**src/rtl/instr_sequencer.sv**
```systemverilog
// instr_sequencer: small program store plus issue FSM feeding exe_engine.
// Issues one instruction, waits for exe_done, then advances until HALT or end of memory.
module instr_sequencer #(
    parameter int DEPTH = 16,
    parameter int AW    = 4,
    parameter int IW    = 5
) (
    input  logic          clk,
    input  logic          reset,
    input  logic          load_en,
    input  logic [AW-1:0] load_addr,
    input  logic [IW-1:0] load_data,
    input  logic          start,
    input  logic          exe_done,
    output logic [IW-1:0] instr,
    output logic          instr_valid,
    output logic [AW-1:0] pc,
    output logic          busy,
    output logic          halted,
    output logic          err
);

    typedef enum logic [2:0] {
        S_IDLE,
        S_FETCH,
        S_ISSUE,
        S_WAIT,
        S_HALT
    } state_t;

    localparam logic [2:0]    OP_BAD0 = 3'b101;
    localparam logic [2:0]    OP_BAD1 = 3'b110;
    localparam logic [2:0]    OP_HALT = 3'b111;
    localparam logic [AW-1:0] LAST    = AW'(DEPTH - 1);

    state_t        state;
    state_t        state_n;
    logic [AW-1:0] pc_n;
    logic [IW-1:0] instr_n;
    logic          valid_n;
    logic          err_n;

    logic [IW-1:0] mem [DEPTH];
    logic [IW-1:0] fetched;
    logic [2:0]    opcode;
    logic          op_halt;
    logic          op_illegal;
    logic          at_end;
    logic          idle_or_halt;

    assign idle_or_halt = (state == S_IDLE) || (state == S_HALT);
    assign busy         = (state == S_FETCH) || (state == S_ISSUE) ||
                          (state == S_WAIT);
    assign halted       = (state == S_HALT);
    assign at_end       = (pc == LAST);

    // Program store is deliberately left out of reset so a reset keeps the program.
    always_ff @(posedge clk) begin
        if (load_en && idle_or_halt)
            mem[load_addr] <= load_data;
    end

    assign fetched = mem[pc];
    assign opcode  = fetched[IW-1 -: 3];

    always_comb begin
        op_halt    = 1'b0;
        op_illegal = 1'b0;
        unique case (opcode)
            OP_HALT:          op_halt    = 1'b1;
            OP_BAD0, OP_BAD1: op_illegal = 1'b1;
            default:          ;
        endcase
    end

    always_comb begin
        state_n = state;
        pc_n    = pc;
        instr_n = instr;
        valid_n = 1'b0;
        err_n   = err;
        unique case (state)
            S_IDLE, S_HALT: begin
                if (start) begin
                    pc_n    = '0;
                    err_n   = 1'b0;
                    state_n = S_FETCH;
                end
            end
            S_FETCH: begin
                if (op_halt) begin
                    state_n = S_HALT;
                end else if (op_illegal) begin
                    err_n = 1'b1;
                    if (at_end) begin
                        state_n = S_HALT;
                    end else begin
                        pc_n    = pc + AW'(1);
                        state_n = S_FETCH;
                    end
                end else begin
                    instr_n = fetched;
                    valid_n = 1'b1;
                    state_n = S_ISSUE;
                end
            end
            S_ISSUE: begin
                state_n = S_WAIT;
            end
            S_WAIT: begin
                if (exe_done) begin
                    if (at_end) begin
                        state_n = S_HALT;
                    end else begin
                        pc_n    = pc + AW'(1);
                        state_n = S_FETCH;
                    end
                end
            end
            default: begin
                state_n = S_IDLE;
            end
        endcase
    end

    always_ff @(posedge clk or negedge reset) begin
        if (!reset) begin
            state       <= S_IDLE;
            pc          <= '0;
            instr       <= '0;
            instr_valid <= 1'b0;
            err         <= 1'b0;
        end else begin
            state       <= state_n;
            pc          <= pc_n;
            instr       <= instr_n;
            instr_valid <= valid_n;
            err         <= err_n;
        end
    end

endmodule

```
**config.mk**
```make
export PLATFORM = asap7
export DESIGN_NAME = instr_sequencer
export DESIGN_NICKNAME = d
export VERILOG_FILES = /design/src/rtl/instr_sequencer.sv
export SDC_FILE = /design/constraint.sdc
export NUM_CORES = 1
export LEC_CHECK = 0
export BUFFER_PORTS_ARGS = -buffer_cell BUFx3_ASAP7_75t_R
export CORE_UTILIZATION = 23
export CORNER = BC
export DETAILED_ROUTE_END_ITERATION = 10
export PLACE_DENSITY = 0.39
export SYNTH_ARGS = -nofsm -noshare
export SYNTH_HDL_FRONTEND = slang
export SYNTH_SLANG_ARGS = --single-unit
```
**constraint.sdc**
```tcl
# times in ps, capacitances in fF
create_clock -name clk -period 300 [get_ports clk]
set_input_delay 15 -clock clk [delete_from_list [all_inputs] [get_ports clk]]
set_output_delay 15 -clock clk [all_outputs]
set_load 2 [all_outputs]
```
**asap7_excerpts/config.mk**
```make
# From asap7/config.mk (excerpt)
# The design's config.mk overrides what is set with ?=.
export DONT_USE_CELLS          = *x1p*_ASAP7* *xp*_ASAP7*
export DONT_USE_CELLS          += SDF* ICG*
export IO_PLACER_H             ?= M4
export IO_PLACER_V             ?= M5
export MIN_ROUTING_LAYER       ?= M2
export MIN_CLK_ROUTING_LAYER   ?= M4
export MAX_ROUTING_LAYER       ?= M7
```
**asap7_excerpts/tech.lef**
```lef
# From asap7/lef/asap7_tech_1x_201209.lef (excerpt)
LAYER M1
  TYPE ROUTING ;
  DIRECTION VERTICAL ;
  PITCH 0.036 ;
  WIDTH 0.018 ;
END M1
LAYER M2
  TYPE ROUTING ;
  DIRECTION HORIZONTAL ;
  WIDTH 0.018 ;
  PITCH 0.045 0.036 ;
END M2
LAYER M3
  TYPE ROUTING ;
  DIRECTION VERTICAL ;
  PITCH 0.036 ;
  WIDTH 0.018 ;
END M3
LAYER M4
  TYPE ROUTING ;
  DIRECTION HORIZONTAL ;
  PITCH 0.048 ;
  WIDTH 0.024 ;
END M4
LAYER M5
  TYPE ROUTING ;
  DIRECTION VERTICAL ;
  PITCH 0.048 ;
  WIDTH 0.024 ;
END M5
LAYER M6
  TYPE ROUTING ;
  DIRECTION HORIZONTAL ;
  PITCH 0.064 ;
  WIDTH 0.032 ;
END M6
LAYER M7
  TYPE ROUTING ;
  DIRECTION VERTICAL ;
  PITCH 0.064 ;
  WIDTH 0.032 ;
  TYPE ROUTING ;
  DIRECTION VERTICAL ;
END M7
# From asap7/lef/asap7sc7p5t_28_R_1x_220121a.lef (excerpt)
SITE asap7sc7p5t
  CLASS CORE ;
  SIZE 0.054 BY 0.270 ;
END asap7sc7p5t
```
**asap7_excerpts/setRC.tcl**
```tcl
# From asap7/setRC.tcl (excerpt)
# Resistance in kohm and capacitance in fF, per um of wire. Final timing uses extracted values instead.
set_layer_rc -layer M2 -resistance 4.62311E-02 -capacitance 1.84542E-01
set_layer_rc -layer M3 -resistance 3.63251E-02 -capacitance 1.53955E-01
set_layer_rc -layer M4 -resistance 2.03083E-02 -capacitance 1.89434E-01
set_layer_rc -layer M5 -resistance 1.93005E-02 -capacitance 1.71593E-01
set_layer_rc -layer M6 -resistance 1.18619E-02 -capacitance 1.76146E-01
set_layer_rc -layer M7 -resistance 1.25311E-02 -capacitance 1.47030E-01
set_wire_rc -signal -resistance 3.23151E-02 -capacitance 1.73323E-01
set_wire_rc -clock -resistance 5.13971E-02 -capacitance 1.44549E-01
```
**asap7_excerpts/cells.lib**
```liberty
/* Excerpt of the cell library that the flow read, with its values unchanged. It holds, for a
   selection of cell families, the type with the most total area after synthesis of the first run.
   It also covers part of the worst setup path after layout of the first run. Some of that path's
   arcs have their delay table, with only the index points near the path's slews and loads. Where
   several tables fit an arc's edges, the slowest sets its delay; tables that set no delay on this
   path are left out. The other tables are samples, cut to their first index points. Units and
   nominal conditions, the same in each file, are given once. Other cells, attributes and tables are
   omitted. */
/* asap7/lib/NLDM/asap7sc7p5t_AO_RVT_FF_nldm_211120.lib.gz */
library (asap7sc7p5t_AO_RVT_FF_nldm_211120) {
  delay_model : table_lookup;
  capacitive_load_unit (1,ff);
  leakage_power_unit : "1pW";
  time_unit : "1ps";
  voltage_unit : "1V";
  input_threshold_pct_fall : 50;
  input_threshold_pct_rise : 50;
  nom_temperature : 0;
  nom_voltage : 0.77;
  output_threshold_pct_fall : 50;
  output_threshold_pct_rise : 50;
  slew_lower_threshold_pct_fall : 10;
  slew_lower_threshold_pct_rise : 10;
  slew_upper_threshold_pct_fall : 90;
  slew_upper_threshold_pct_rise : 90;
  operating_conditions (PVT_0P77V_0C) {
    process : 1;
    temperature : 0;
    voltage : 0.77;
  }
  cell (AO21x1_ASAP7_75t_R) {
    area : 0.08748;
    leakage_power () {
      value : 82.0151;
    }
    pin (Y) {
      direction : output;
      function : "(A1 * A2) + (B)";
    }
    pin (A1) {
      direction : input;
      capacitance : 0.620008;
    }
    pin (A2) {
      direction : input;
      capacitance : 0.634173;
    }
    pin (B) {
      direction : input;
      capacitance : 0.634463;
    }
  }
}
/* asap7/lib/NLDM/asap7sc7p5t_INVBUF_RVT_FF_nldm_220122.lib.gz */
library (asap7sc7p5t_INVBUF_RVT_FF_nldm_211120) {
  lu_table_template (delay_template_7x7_x1) {
    variable_1 : input_net_transition;
    variable_2 : total_output_net_capacitance;
  }
  cell (BUFx6f_ASAP7_75t_R) {
    area : 0.1458;
    pin (Y) {
      direction : output;
      function : "A";
      timing () {
        related_pin : "A";
        timing_sense : positive_unate;
        timing_type : combinational;
        cell_fall (delay_template_7x7_x1) {
          index_1 ("20, 40, 80");
          index_2 ("11.52, 23.04, 46.08");
          values ( \
            "20.795, 25.6444, 34.9128", \
            "25.426, 30.38, 39.6808", \
            "31.9833, 37.1106, 46.4456" \
          );
        }
      }
    }
    pin (A) {
      direction : input;
      capacitance : 1.33316;
    }
  }
}
/* asap7/lib/NLDM/asap7sc7p5t_OA_RVT_FF_nldm_211120.lib.gz */
library (asap7sc7p5t_OA_RVT_FF_nldm_211120) {
  lu_table_template (delay_template_7x7_x1) {
    variable_1 : input_net_transition;
    variable_2 : total_output_net_capacitance;
  }
  cell (OAI21x1_ASAP7_75t_R) {
    area : 0.11664;
    pin (Y) {
      direction : output;
      function : "(!A1 * !A2) + (!B)";
      timing () {
        related_pin : "B";
        timing_sense : negative_unate;
        timing_type : combinational;
        when : "(!A1 * A2)";
        cell_rise (delay_template_7x7_x1) {
          index_1 ("10, 20");
          index_2 ("0.72, 1.44");
          values ( \
            "5.77036, 7.0775", \
            "7.50921, 9.28714" \
          );
        }
      }
    }
    pin (A1) {
      direction : input;
      capacitance : 1.23921;
    }
    pin (A2) {
      direction : input;
      capacitance : 1.07892;
    }
    pin (B) {
      direction : input;
      capacitance : 1.37889;
    }
  }
}
/* asap7/lib/NLDM/asap7sc7p5t_SIMPLE_RVT_FF_nldm_211120.lib.gz */
library (asap7sc7p5t_SIMPLE_RVT_FF_nldm_250407) {
  lu_table_template (delay_template_7x7) {
    variable_1 : input_net_transition;
    variable_2 : total_output_net_capacitance;
  }
  power_lut_template (power_template_7x7) {
    variable_1 : input_transition_time;
    variable_2 : total_output_net_capacitance;
  }
  cell (NAND2x1_ASAP7_75t_R) {
    area : 0.08748;
    cell_leakage_power : 73.0228;
    leakage_power () {
      value : 73.0228;
    }
    pin (Y) {
      direction : output;
      function : "(!A) + (!B)";
      internal_power () {
        related_pin : "B";
        rise_power (power_template_7x7) {
          index_1 ("5, 10");
          index_2 ("0.72, 1.44");
          values ( \
            "0.258992, 0.283162", \
            "0.236216, 0.257186" \
          );
        }
      }
    }
    pin (A) {
      direction : input;
      capacitance : 1.07898;
    }
    pin (B) {
      direction : input;
      capacitance : 1.08055;
    }
  }
  cell (NOR2x1_ASAP7_75t_R) {
    area : 0.08748;
    pin (Y) {
      direction : output;
      function : "(!A * !B)";
      timing () {
        related_pin : "A";
        timing_sense : negative_unate;
        timing_type : combinational;
        cell_fall (delay_template_7x7) {
          index_1 ("10, 20, 40");
          index_2 ("5.76, 11.52");
          values ( \
            "20.5226, 33.9263", \
            "23.7075, 37.1277", \
            "29.9675, 43.6113" \
          );
        }
      }
    }
    pin (A) {
      direction : input;
      capacitance : 1.08944;
    }
    pin (B) {
      direction : input;
      capacitance : 1.10419;
    }
  }
}
/* asap7/lib/NLDM/asap7sc7p5t_SEQ_RVT_FF_nldm_220123.lib */
library (asap7sc7p5t_SEQ_RVT_FF_nldm_220123) {
  lu_table_template (delay_template_7x7) {
    variable_1 : input_net_transition;
    variable_2 : total_output_net_capacitance;
  }
  power_lut_template (passive_power_template_7x1) {
    variable_1 : input_transition_time;
  }
  cell (DFFASRHQNx1_ASAP7_75t_R) {
    area : 0.37908;
    pin (QN) {
      direction : output;
      function : "IQN";
      timing () {
        related_pin : "CLK";
        timing_sense : non_unate;
        timing_type : rising_edge;
        cell_fall (delay_template_7x7) {
          index_1 ("10, 20, 40");
          index_2 ("1.44, 2.88, 5.76");
          values ( \
            "41.9779, 48.2945, 57.9249", \
            "44.7739, 51.0991, 60.73", \
            "48.9207, 55.2367, 64.8754" \
          );
        }
      }
    }
    pin (CLK) {
      direction : input;
      capacitance : 0.503152;
    }
    pin (D) {
      direction : input;
      capacitance : 0.623429;
    }
    pin (RESETN) {
      direction : input;
      capacitance : 0.802909;
    }
    pin (SETN) {
      direction : input;
      capacitance : 1.16446;
    }
    ff (IQN,IQNN) {
      clear : "!SETN";
      clocked_on : "CLK";
      next_state : "!D";
      preset : "!RESETN";
    }
  }
  cell (DFFHQNx1_ASAP7_75t_R) {
    area : 0.2916;
    leakage_power () {
      value : 150.698;
    }
    pin (QN) {
      direction : output;
      function : "IQN";
    }
    pin (CLK) {
      direction : input;
      capacitance : 0.52201;
      internal_power () {
        when : "(!D * !QN)";
        fall_power (passive_power_template_7x1) {
          index_1 ("5, 10, 20");
          values ( \
            "0.729938, 0.724046, 0.718802" \
          );
        }
      }
    }
    pin (D) {
      direction : input;
      capacitance : 0.62135;
    }
    ff (IQN,IQNN) {
      clocked_on : "CLK";
      next_state : "!D";
    }
  }
}
```
* Yosys cells after proc, flatten, opt, wreduce, memory -nomap -nowiden
Memories as Yosys holds them, arrays and structs flattened.
Cells that the tools add are included.
** Operators by class
- $add $sub $neg :: 1
- $mul :: 0
- Divide/modulo/power cells :: 0
- Order comparisons :: 0
- Equal/unequal tests :: 12
- Shift-type cells :: 0
- Muxes and demuxes :: 23
- Bitwise logic cells :: 2
- Reductions and logical operators :: 13
** Operators with widths (count)
- 2-to-1 mux 4 bit :: 5
- 2-to-1 mux 3 bit :: 5
- equality test 3 bit (second input constant) :: 4
- one-hot mux 3 bit (4 select lines) :: 1
- one-hot mux 4 bit (3 select lines) :: 1
- 2-to-1 mux 1 bit :: 10
- inequality test 2 bit (second input constant) :: 4
- equality test 3 x 2 -> 1 bit (second input constant) :: 2
- AND reduction 5 bit :: 1
- adder 4 x 1 -> 4 bit (second input constant) :: 1
- equality test 4 bit (second input constant) :: 1
- AND reduction 4 bit :: 1
- OR reduction 2 bit :: 2
- equality test 3 x 1 -> 1 bit (second input constant) :: 1
- zero test 3 bit :: 1
- logical OR 1 bit :: 3
- AND reduction 3 bit :: 1
- nonzero test 3 bit :: 1
- NOT 1 bit :: 2
- one-hot mux 1 bit (2 select lines) :: 1
- AND reduction 2 bit :: 1
- nonzero test 2 bit :: 1
- logical AND 1 bit :: 1
** Word-level totals
- Register bits after elaboration :: 14
- Bits in latches :: 0
- Memory bits (writable) :: 80
- Bits in read-only memories :: 0
- Input bits :: 14
- Output and inout bits :: 13
- Memories kept :: 1
** Memories
- mem :: words 16, bits a word 5, read ports 1, clocked after Yosys merged registers in 0, write ports 1, line 43 : logic [IW-1:0] mem [DEPTH];

* Depth between registers and ports, before layout
Gate-level depths: netlist of the first run.
An unclocked memory read counts as a cell.
- Depth after elaboration :: 7
- Mapped depth :: 11
- Depth with buffers taken out :: 7

* Worst setup path after synthesis of the first run
No wires, ideal clock.
- Kind :: flip-flop to flip-flop
- Start :: register pc[0]
- End :: register state[0]
- Setup time :: 15.1 ps
- Arrival :: 222.0 ps
- Path slack :: 62.9 ps
- Cell stages (with the launch flop) :: 12
- Path buffers :: 4
- Clock period less this slack :: 237.1 ps
- Cell sequence :: DFFASRHQNx1 BUFx6f BUFx12f AND2x2 AO21x1 OA21x2 AO221x1 AO22x2 BUFx6f BUFx12f OR4x1 OAI21x1
** Between the ends
- Longest elaborated chain between the ends :: 7
** RTL lines
- from (decl) :: line 17 : output logic [AW-1:0] pc,
- from (signal assigned) :: line 135 : pc <= pc_n;
- memory (16 x 5 bit)
- equality test 3 bit :: line 69 : unique case (opcode)
- OR reduction 2 bit :: line 69
- 2-to-1 mux 1 bit :: line 69
- 2-to-1 mux 3 bit :: line 93 : end else if (op_illegal) begin
- 2-to-1 mux 3 bit :: line 91 : if (op_halt) begin
- one-hot mux 3 bit (4 select lines) * :: line 82 : unique case (state)
- to (signal assigned) :: line 134 : state <= state_n;
- to (decl) :: line 36 : state_t state;
Mark *: on every way between the ends. The rest lies on a longest branch, timed or not. The select of a mux whose other input is x is not followed.
A chain may end at the register's enable or synchronous reset.

* Final worst setup path of the first run
Ends and elaborated chain as after synthesis.

* Cells and area after synthesis of the first run, for the excerpt's cell types
** Cells by type
- DFFHQNx1 :: count 80, area of all instances 23.328 µm²
- NAND2x1 :: count 84, area of all instances 7.348 µm²
- AO21x1 :: count 61, area of all instances 5.336 µm²
- DFFASRHQNx1 :: count 14, area of all instances 5.307 µm²
- NOR2x1 :: count 46, area of all instances 4.024 µm²
- BUFx6f :: count 5, area of all instances 0.729 µm²
- OAI21x1 :: count 3, area of all instances 0.350 µm²
- types not in the excerpt (25) :: count 266, area of all instances 23.809 µm²
- total :: count 559, area of all instances 70.232 µm²

* Worst setup path after layout of the first run, arc by arc
Extracted parasitics: loads include the wires, and delays are computed at the effective capacitance, not at the whole load.
** Launch
- Kind :: flip-flop to flip-flop
- Launch clock arrival :: 48.4 ps
** Arcs
- DFFASRHQNx1 :: timing arc CLK -> QN, edges rise -> fall, input wire delay 0.0 ps, slew at the input 21.1 ps, load capacitance 4.50 fF, arc delay 56.4 ps
- BUFx6f :: timing arc A -> Y, edges fall -> fall, input wire delay 0.7 ps, slew at the input 36.9 ps, load capacitance 26.86 fF, arc delay 25.5 ps
- OA211x2 :: timing arc C -> Y, edges fall -> fall, input wire delay 7.3 ps, slew at the input 38.0 ps, load capacitance 0.87 fF, arc delay 37.2 ps
- OA33x2 :: timing arc A2 -> Y, edges fall -> fall, input wire delay 0.1 ps, slew at the input 9.8 ps, load capacitance 1.53 fF, arc delay 30.2 ps
- NAND2x1 :: timing arc A -> Y, edges fall -> rise, input wire delay 0.3 ps, slew at the input 12.3 ps, load capacitance 3.16 fF, arc delay 16.6 ps
- NOR2x1 :: timing arc A -> Y, edges rise -> fall, input wire delay 0.6 ps, slew at the input 24.8 ps, load capacitance 11.41 fF, arc delay 37.0 ps
- OR4x1 :: timing arc D -> Y, edges fall -> fall, input wire delay 3.5 ps, slew at the input 66.6 ps, load capacitance 1.59 fF, arc delay 35.8 ps
- OAI21x1 :: timing arc B -> Y, edges fall -> rise, input wire delay 0.2 ps, slew at the input 15.4 ps, load capacitance 0.62 fF, arc delay 6.5 ps
- BUFx2 :: timing arc A -> Y, edges rise -> rise, input wire delay 0.0 ps, slew at the input 12.6 ps, load capacitance 0.71 fF, arc delay 13.9 ps
** At the end point
- Arrival :: 320.3 ps
- Required time :: 336.6 ps
- Path slack :: 16.3 ps

==> impl_metrics.ini, run 1 <==
[routing]
num_vias = 4712
wirelength_mm = 1.56
wl_per_cell_um = 2.16
drc_errors = 0
drt_iter0_drc = 121
ant_nets = 0
vias_per_cell = 6.51
firstDrtPassIters = 3

[synth]
syn_inst = 559
synth-seq-cells = 94
syn_area_per_cell_sq_um = 0.126
yosysWarnings = 1
synth_ff_type = DFFHQNx1
synth_top_area_share_pct = 33.2
synth_area_leaders = DFFHQNx1 33%, NAND2x1 10%, AO21x1 7.6%, DFFASRHQNx1 7.6%, OA21x2 6.8%
ys_seq_area_share_pct = 40.8
synth_top_area_cell = DFFHQNx1
synthDistinctLibCells = 32
synth_area_sq_um = 70.2
async_flop_share_pct = 14.9

[floorplan]
die_y_um = 19.5
core_area_sq_um = 301
dieWidth_um = 19.5
row_count = 64
ioPinCount = 27
die_area_sq_um = 379
start_util_pct = 23.3

[final_layout]
fin_cells = 724
area_growth_pct = 9.28
nets = 605
diodes = 0
fill_cells = 1351
layout_common_cells = 84 x NAND2x1, 80 x DFFHQNx1, 61 x AO21x1
drive_gt1_share_pct = 29.7
mostFrequentLayoutCell = NAND2x1

[critical_path]
crit_type = reg -> reg
worstSetupEndpointType = register
start_kind = register
crit_fanout = 29
crit_required_ps = 337
cp.arrival_ps = 320

[sta]
drv_slew = 0
timing.slew.headroom_pct = 76.3
hold_viol = 0
fmax_mhz = 3530
rsz0062_at_grt = false
worst_slew_pin_slew_ps = 75.9
fin_crit_sh_pct = 94.6
fin_skew_ps = 4.01
tns_ps = 0
setup-violations-final = 0
finalCriticalPeriod_ps = 284

[power]
p_per_area_nw_per_um2 = 35000
ir_worst_vdd_mv = 4.34
p_leak_nw = 44.1

[global_route]
grt_start_max_net_pins = 37
grt_first_pass_wirelength_mm = 2.37
grt.overflow.total = 0
grt_pass1_vias = 4266
grt_util_all_layers_pct = 5.04

[job]
drv_cap = 0

[cts]
cts_buffer_depth = 2
cts_buffers = 9
clk_latency_ps = 50
h-tree-depth = 3
post_cts_resized = 0
cts_tree = done
root_buffer = BUFx4
clkTransAtPathRegs_ps = 22
cts_sinks = 94

[hold_path]
hp-class = in -> reg

[outcome]
status = finished, final reports clean

[placement]
gp_congestion = 0.536
dp_hpwl_mm = 1.10
place_inst = 694
io_buffers = 26
path summary, 6_finish.rpt:
check                             start         end  slack (ps)  cells after the start
min reg2reg                    instr[2]    instr[2]          40                      1
min                        load_data[2]  mem[11][2]           3                      3
max in group asynchronous         reset       pc[3]         273                      5
min in group asynchronous         reset    state[1]          12                      5
max reg2reg                       pc[0]    state[0]          16                      8
max                               pc[0]    state[0]          16                      8
registers in the layout (all words and copies together), names as in the netlist:
name and flops:
mem 80, instr 5, pc 4, state 3
err 1, instr_valid 1
stage by stage:
| stage | instance area [sq um] | total power, mW | utilization [%] | hold WS, ps | worst slack (ps) |
|---|---|---|---|---|---|
| final | 76.7 | 2.69 | 25.5 | 3.00 | 16.3 |
| after global routing | 76.7 | 2.80 | 25.5 | 1.86 | 10.5 |
| after CTS | 76.7 | 2.71 | 25.5 | 1.71 | 20.4 |
| after detailed placement | 73.9 | 2.40 | 24.5 | 18.5 | 22.8 |
| after global placement | 73.9 | 2.40 | 24.5 | 18.7 | 26.5 |
| after floorplan | 70.8 | 2.32 | - | -1.90 | 62.9 |
synth_stat cells (all sizes together) (3+ instances only):
library cell / instances
BUF: 39
INV: 59
OA211: 37
NAND2: 85
NOR3: 4
OAI21: 3
AO221: 5
AND2: 17
AO21: 61
OA21: 47
DFFHQN: 80
AND3: 22
DFFASRHQN: 14
NOR2: 46
OR3: 18
OA33: 4
OR2: 4
AOI21: 5
cells by family (layout without fill, tap and decap cells):
group,Yosys count,count (layout),share of synthesized area [%]
AO/OA/AOI/OAI,165,165,24.3
other,1,14,0.0623
flip-flops,94,94,40.8
AND/OR/NAND/NOR,200,200,25.7
buffers and inverters,98,122,8.95
XOR/XNOR,1,1,0.228
worst max-delay path, cell delays in order, from the launching register on:
cell and delay [ps]:
DFFASRHQNx1 56, BUFx6f 26, OA211x2 37, OA33x2 30, NAND2x1 17, NOR2x1 37, OR4x1 36, OAI21x1 7
BUFx2 14
area by class of cell:
cell class,instances,area [sq um],share of cell area [%]
tie,14,0.612,0.798
clock inverter,3,0.292,0.380
clock buffer,13,1.57,2.05
timing repair buffer,47,4.02,5.24
inverter,59,2.61,3.40
multi-input combinational,366,35.3,46.0
sequential,94,28.6,37.3
tap,128,3.73,4.86
power breakdown:
part           total (mW)  switching [mW]  internal (mW)
Sequential           1.07           0.180          0.890
Combinational        1.31           0.626          0.687
Clock               0.307           0.170          0.137
timing repair:
| item | in CTS | in global routing |
|---|---|---|
| hold endpoints to repair | 98 | 0 |
| hold buffers | 14 | 0 |
| setup buffers | 0 | 0 |
metal layers:
| layer | GRT usage, % | wire length (um) |
|---|---|---|
| M7 | 0 | 0 |
| M6 | 0 | 0 |
| M5 | 0.757 | 16 |
| M4 | 1.57 | 73 |
| M3 | 9.50 | 712 |
| M2 | 12.7 | 761 |
(Power assumes the default switching activity.)
==> run 2: changes to the inputs <==
--- a/config.mk
+++ b/config.mk
@@ -6,6 +6,7 @@
 export NUM_CORES = 1
 export LEC_CHECK = 0
 export BUFFER_PORTS_ARGS = -buffer_cell BUFx3_ASAP7_75t_R
+export CORE_ASPECT_RATIO = 2
 export CORE_UTILIZATION = 23
 export CORNER = BC
 export DETAILED_ROUTE_END_ITERATION = 10
==> run 2 against run 1 <==
Cell count is 7.5% higher. Count of clock-buffer cells in the layout is 2 lower. Die area is 1.1% higher. Combinational power hardly changed.
==> impl_metrics.ini, run 2 (synthesis gave the netlist of run 1 again) <==
[outcome]
status = finished, final reports clean

[routing]
wirelength_mm = 1.69
wl_per_cell_um = 2.17
vias_per_cell = 6.08
firstDrtPassIters = 4
drt_iter0_drc = 81
drc_errors = 0
num_vias = 4733
ant_nets = 0

[sta]
fin_crit_sh_pct = 92.1
setup-violations-final = 0
whs_ps = 5.39
fmax_mhz = 3620
worst_slew_pin_slew_ps = 75.4
tns_ps = 0
rsz0062_at_grt = false
timing.final.ws_setup_ps = 23.6
fin_skew_ps = 3.19
finalCriticalPeriod_ps = 276
timing.slew.headroom_pct = 76.4
hold_viol = 0
drv_slew = 0

[final_layout]
seq_area_sq_um = 28.6
largest_reg_flops = 80
largest_register = mem
area_growth_pct = 12.4
final_area_sq_um = 78.9
nets = 605
drive_gt1_share_pct = 29.7
largestRegisters = mem: 80 flops, instr: 5 flops, pc: 4 flops
diodes = 0
fill_cells = 1408
multi_input_area_sq_um = 35.3
mostFrequentLayoutCell = NAND2x1
layout_common_cells = 84 x NAND2x1, 80 x DFFHQNx1, 61 x AO21x1

[cts]
clkTransAtPathRegs_ps = 15
cts_buffer_depth = 2
cts_buffers = 9
cts_tree = done
cts_setup_buffers = 0
cts_sinks = 94
root_buffer = BUFx8
post_cts_resized = 0
clk_latency_ps = 44
postCtsHoldBufs = 11
h-tree-depth = 3

[floorplan]
ioPinCount = 27
die_y_um = 26.7
row_count = 91
die_area_sq_um = 383
dieWidth_um = 14.4
core_area_sq_um = 303
start_util_pct = 23.2

[power]
ir_worst_vdd_mv = 6.05
power_mw = 2.76
swShare_pct = 36.1
p_comb_share_pct = 47.7
clkPwrFrac_pct = 13.2
p_switching_mw = 0.996
p_per_area_nw_per_um2 = 35000
p_int_mw = 1.76
pwr-share-seq_pct = 39.1
p_leak_nw = 44.8

[global_route]
grt.overflow.total = 0
grt_first_pass_wirelength_mm = 2.56
grt_pass1_vias = 4544
grt_util_all_layers_pct = 5.54
grt_start_max_net_pins = 37

[hold_path]
hp-class = in -> reg
hold_path_end = state[1]
hp-start = exe_done
hold_depth = 4

[critical_path]
crit-reg2reg-launch = pc[0]
r2r_end = instr[1]
crit_type = reg -> reg
rrSetupSlack_ps = 24
crit_fanout = 17
worstSetupEndpointType = register
crit_required_ps = 330
cp.arrival_ps = 306
r2r_cells = 8
start_kind = register

[job]
drv_cap = 0

[placement]
post-place-ws_ps = 28.5
dpl-instance-area_sq_um = 75.7
io_buffers = 26
gp_congestion = 0.530
dp_hpwl_mm = 1.27
==> run 2: layer usage <==
metal	GRT usage, %	wire length [um]
M6	0	0
M4	1.34	63
M3	13.5	990
M5	1.63	33
M7	0	0
M2	10.1	602
==> run 2: worst max-delay path by stage <==
stage,slack [ps],end,startpoint,cells past startpoint
after floorplan,63,state[0],pc[0],11
after global placement,31,instr[0],pc[0],8
after detailed placement,29,instr[0],pc[0],8
after CTS,26,instr[0],pc[0],8
after global routing,16,instr[1],pc[0],8
final,24,instr[1],pc[0],8
==> run 2: stage by stage <==
step                      cells  utilization, %
after floorplan             572               -
after global placement      751            25.0
after detailed placement    751            25.0
after CTS                   778            26.1
after global routing        778            26.1
final                       778            26.1
==> run 2: critical path, stage by stage (launching register included) <==
cell,delay [ps]
DFFASRHQNx1,60
BUFx3,31
NAND2x1,15
OA211x2,21
OR3x1,15
NAND3x1,11
AO22x2,42
NAND2x1,34
OA21x2,24
==> run 2: power groups by stage <==
stage / sequential (mW) / combinational [mW] / clock (mW)
floorplan: 1.07 / 1.25 / 0
global placement: 1.10 / 1.31 / 0
detailed placement: 1.10 / 1.32 / 0
CTS: 1.08 / 1.33 / 0.373
global route: 1.09 / 1.38 / 0.385
finish: 1.08 / 1.32 / 0.363
==> run 2: area by class of cell <==
class / count / area share, %
Clock buffer: 11 / 2.44
Clock inverter: 5 / 0.628
Inverter: 59 / 3.31
Multi-Input combinational cell: 366 / 44.7
Sequential cell: 94 / 36.3
Tap cell: 182 / 6.72
Tie cell: 14 / 0.776
Timing Repair Buffer: 47 / 5.15
==> run 3: changes to the inputs <==
--- a/config.mk
+++ b/config.mk
@@ -9,6 +9,7 @@
 export CORE_ASPECT_RATIO = 2
 export CORE_UTILIZATION = 23
 export CORNER = BC
+export CTS_BUF_LIST = BUFx8_ASAP7_75t_R
 export DETAILED_ROUTE_END_ITERATION = 10
 export PLACE_DENSITY = 0.39
 export SYNTH_ARGS = -nofsm -noshare
==> run 3 against run 2 <==
Via count unchanged. Sequential share of layout area is 0.11 points higher. Count of clock-buffer cells in the layout fell by 2. Wire length is the same. Sequential power about the same. Utilization fell by 0.077 points.
==> impl_metrics.ini, run 3 (synthesis gave the netlist of run 1 again) <==
[sta]
fmax_mhz = 3620
fin_skew_ps = 3.12
tns_ps = 0
worst_slew_pin_slew_ps = 75.4
hold_viol = 0
setup-violations-final = 0
fin_crit_sh_pct = 92.1
drv_slew = 0
finalCriticalPeriod_ps = 276
timing.slew.headroom_pct = 76.4
timing.final.ws_setup_ps = 23.7
rsz0062_at_grt = false

[final_layout]
fin_util_pct = 26.0
drive_gt1_share_pct = 29.7
layout_common_cells = 84 x NAND2x1, 80 x DFFHQNx1, 61 x AO21x1
area_growth_pct = 12.0
nets = 605
diodes = 0
largest_register = mem
largestRegisters = mem: 80 flops, instr: 5 flops, pc: 4 flops
mostFrequentLayoutCell = NAND2x1
largest_reg_flops = 80

[power]
p_per_area_nw_per_um2 = 34700
ir_worst_vdd_mv = 6.04
p_leak_nw = 44.5

[floorplan]
die_y_um = 26.7
row_count = 91
dieWidth_um = 14.4
start_util_pct = 23.2
ioPinCount = 27
die_area_sq_um = 383
core_area_sq_um = 303

[critical_path]
crit_chain = BUFx3 > NAND2x1 > OA211x2 > OR3x1 > NAND3x1 > AO22x2 > NAND2x1 > OA21x2
crit_required_ps = 330
critical_path.top_delay_family = compound AO/OA/AOI/OAI gates
cp.arrival_ps = 306
max_stage_delay_ps = 60
cp_num_buf_inv = 1
cp_slowest_cell = DFFASRHQNx1
crit_fanout = 17
crit_type = reg -> reg
crit_top_cell = NAND2x1
start_kind = register
worstSetupEndpointType = register

[placement]
dp_hpwl_mm = 1.27
post-place-ws_ps = 28.5
io_buffers = 26
gp_congestion = 0.530

[routing]
firstDrtPassIters = 4
drc_errors = 0
vias_per_cell = 6.08
wl_per_cell_um = 2.17
drt_iter0_drc = 81
wirelength_mm = 1.69
num_vias = 4733
ant_nets = 0

[hold_path]
hp-class = in -> reg

[job]
drv_cap = 0

[cts]
root_buffer = BUFx8
clk_latency_ps = 44
cts_sinks = 94
clkTransAtPathRegs_ps = 15
post_cts_resized = 0
cts_buffers = 9
cts_tree = done
h-tree-depth = 3
cts_buffer_depth = 2

[outcome]
status = finished, final reports clean

[global_route]
grt_util_all_layers_pct = 5.54
grt_first_pass_wirelength_mm = 2.56
grt.overflow.total = 0
grt_pass1_vias = 4544
grt_start_max_net_pins = 37
run 3: cell count changes in the layout (fill, tap and decap cells not counted), sizes merged:
cell / delta
BUF: -2
INV: +2
run 3: layout make-up:
| cell class | count | area, sq um |
|---|---|---|
| repair buffers | 47 | 4.07 |
| inverters | 59 | 2.61 |
| flip-flops and latches | 94 | 28.6 |
| clock buffers | 9 | 1.57 |
| fillers | 1409 | 224 |
| multi-input cells | 366 | 35.3 |
| well taps | 182 | 5.31 |
| tie cells | 14 | 0.612 |
| clock inverters | 7 | 0.612 |
run 3: repair_timing:
action,4_1_cts,5_1_grt
hold buffers,11,0
endpoints found under the hold margin,46,0
setup buffers,0,0
run 3: path summary, 6_finish.rpt:
kind / slack [ps] / cells after the start / end / startpoint
max: 24 / 8 / instr[1] / pc[0]
min: 5 / 4 / state[1] / exe_done
max reg2reg: 24 / 8 / instr[1] / pc[0]
min reg2reg: 39 / 1 / err / err
max in group asynchronous: 278 / 4 / pc[2] / reset
min in group asynchronous: 8 / 4 / instr_valid / reset
run 3: power breakdown:
| part | internal (mW) | switching, mW |
|---|---|---|
| logic | 0.689 | 0.628 |
| registers | 0.894 | 0.184 |
| clock network | 0.151 | 0.184 |
| total | 1.73 | 0.997 |
run 3: tightest hold or removal path: stages:
cell and delay (ps):
BUFx2 10, BUFx3 13, AOI21x1 6, OA21x2 16
run 3: stage by stage:
| step | power [mW] | instances | cell area [sq um] | hold WS [ps] |
|---|---|---|---|---|
| 5_1_grt | 2.84 | 778 | 78.7 | 3.61 |
| 3_3_place_gp | 2.41 | 751 | 75.7 | 18.1 |
| 2_1_floorplan | 2.32 | 572 | 70.8 | -1.90 |
| 3_5_place_dp | 2.42 | 751 | 75.7 | 18.3 |
| 4_1_cts | 2.75 | 778 | 78.7 | 3.01 |
| 6_report | 2.73 | 778 | 78.7 | 5.39 |
run 3: routing by layer:
layer | wire [um] | track usage, % | vias up
M1 | - | - | 1909
M2 | 602 | 10.1 | 2680
M3 | 990 | 13.5 | 125
M4 | 63 | 1.34 | 19
M5 | 33 | 1.63 | 0
M6 | 0 | 0 | 0
M7 | 0 | 0 | -
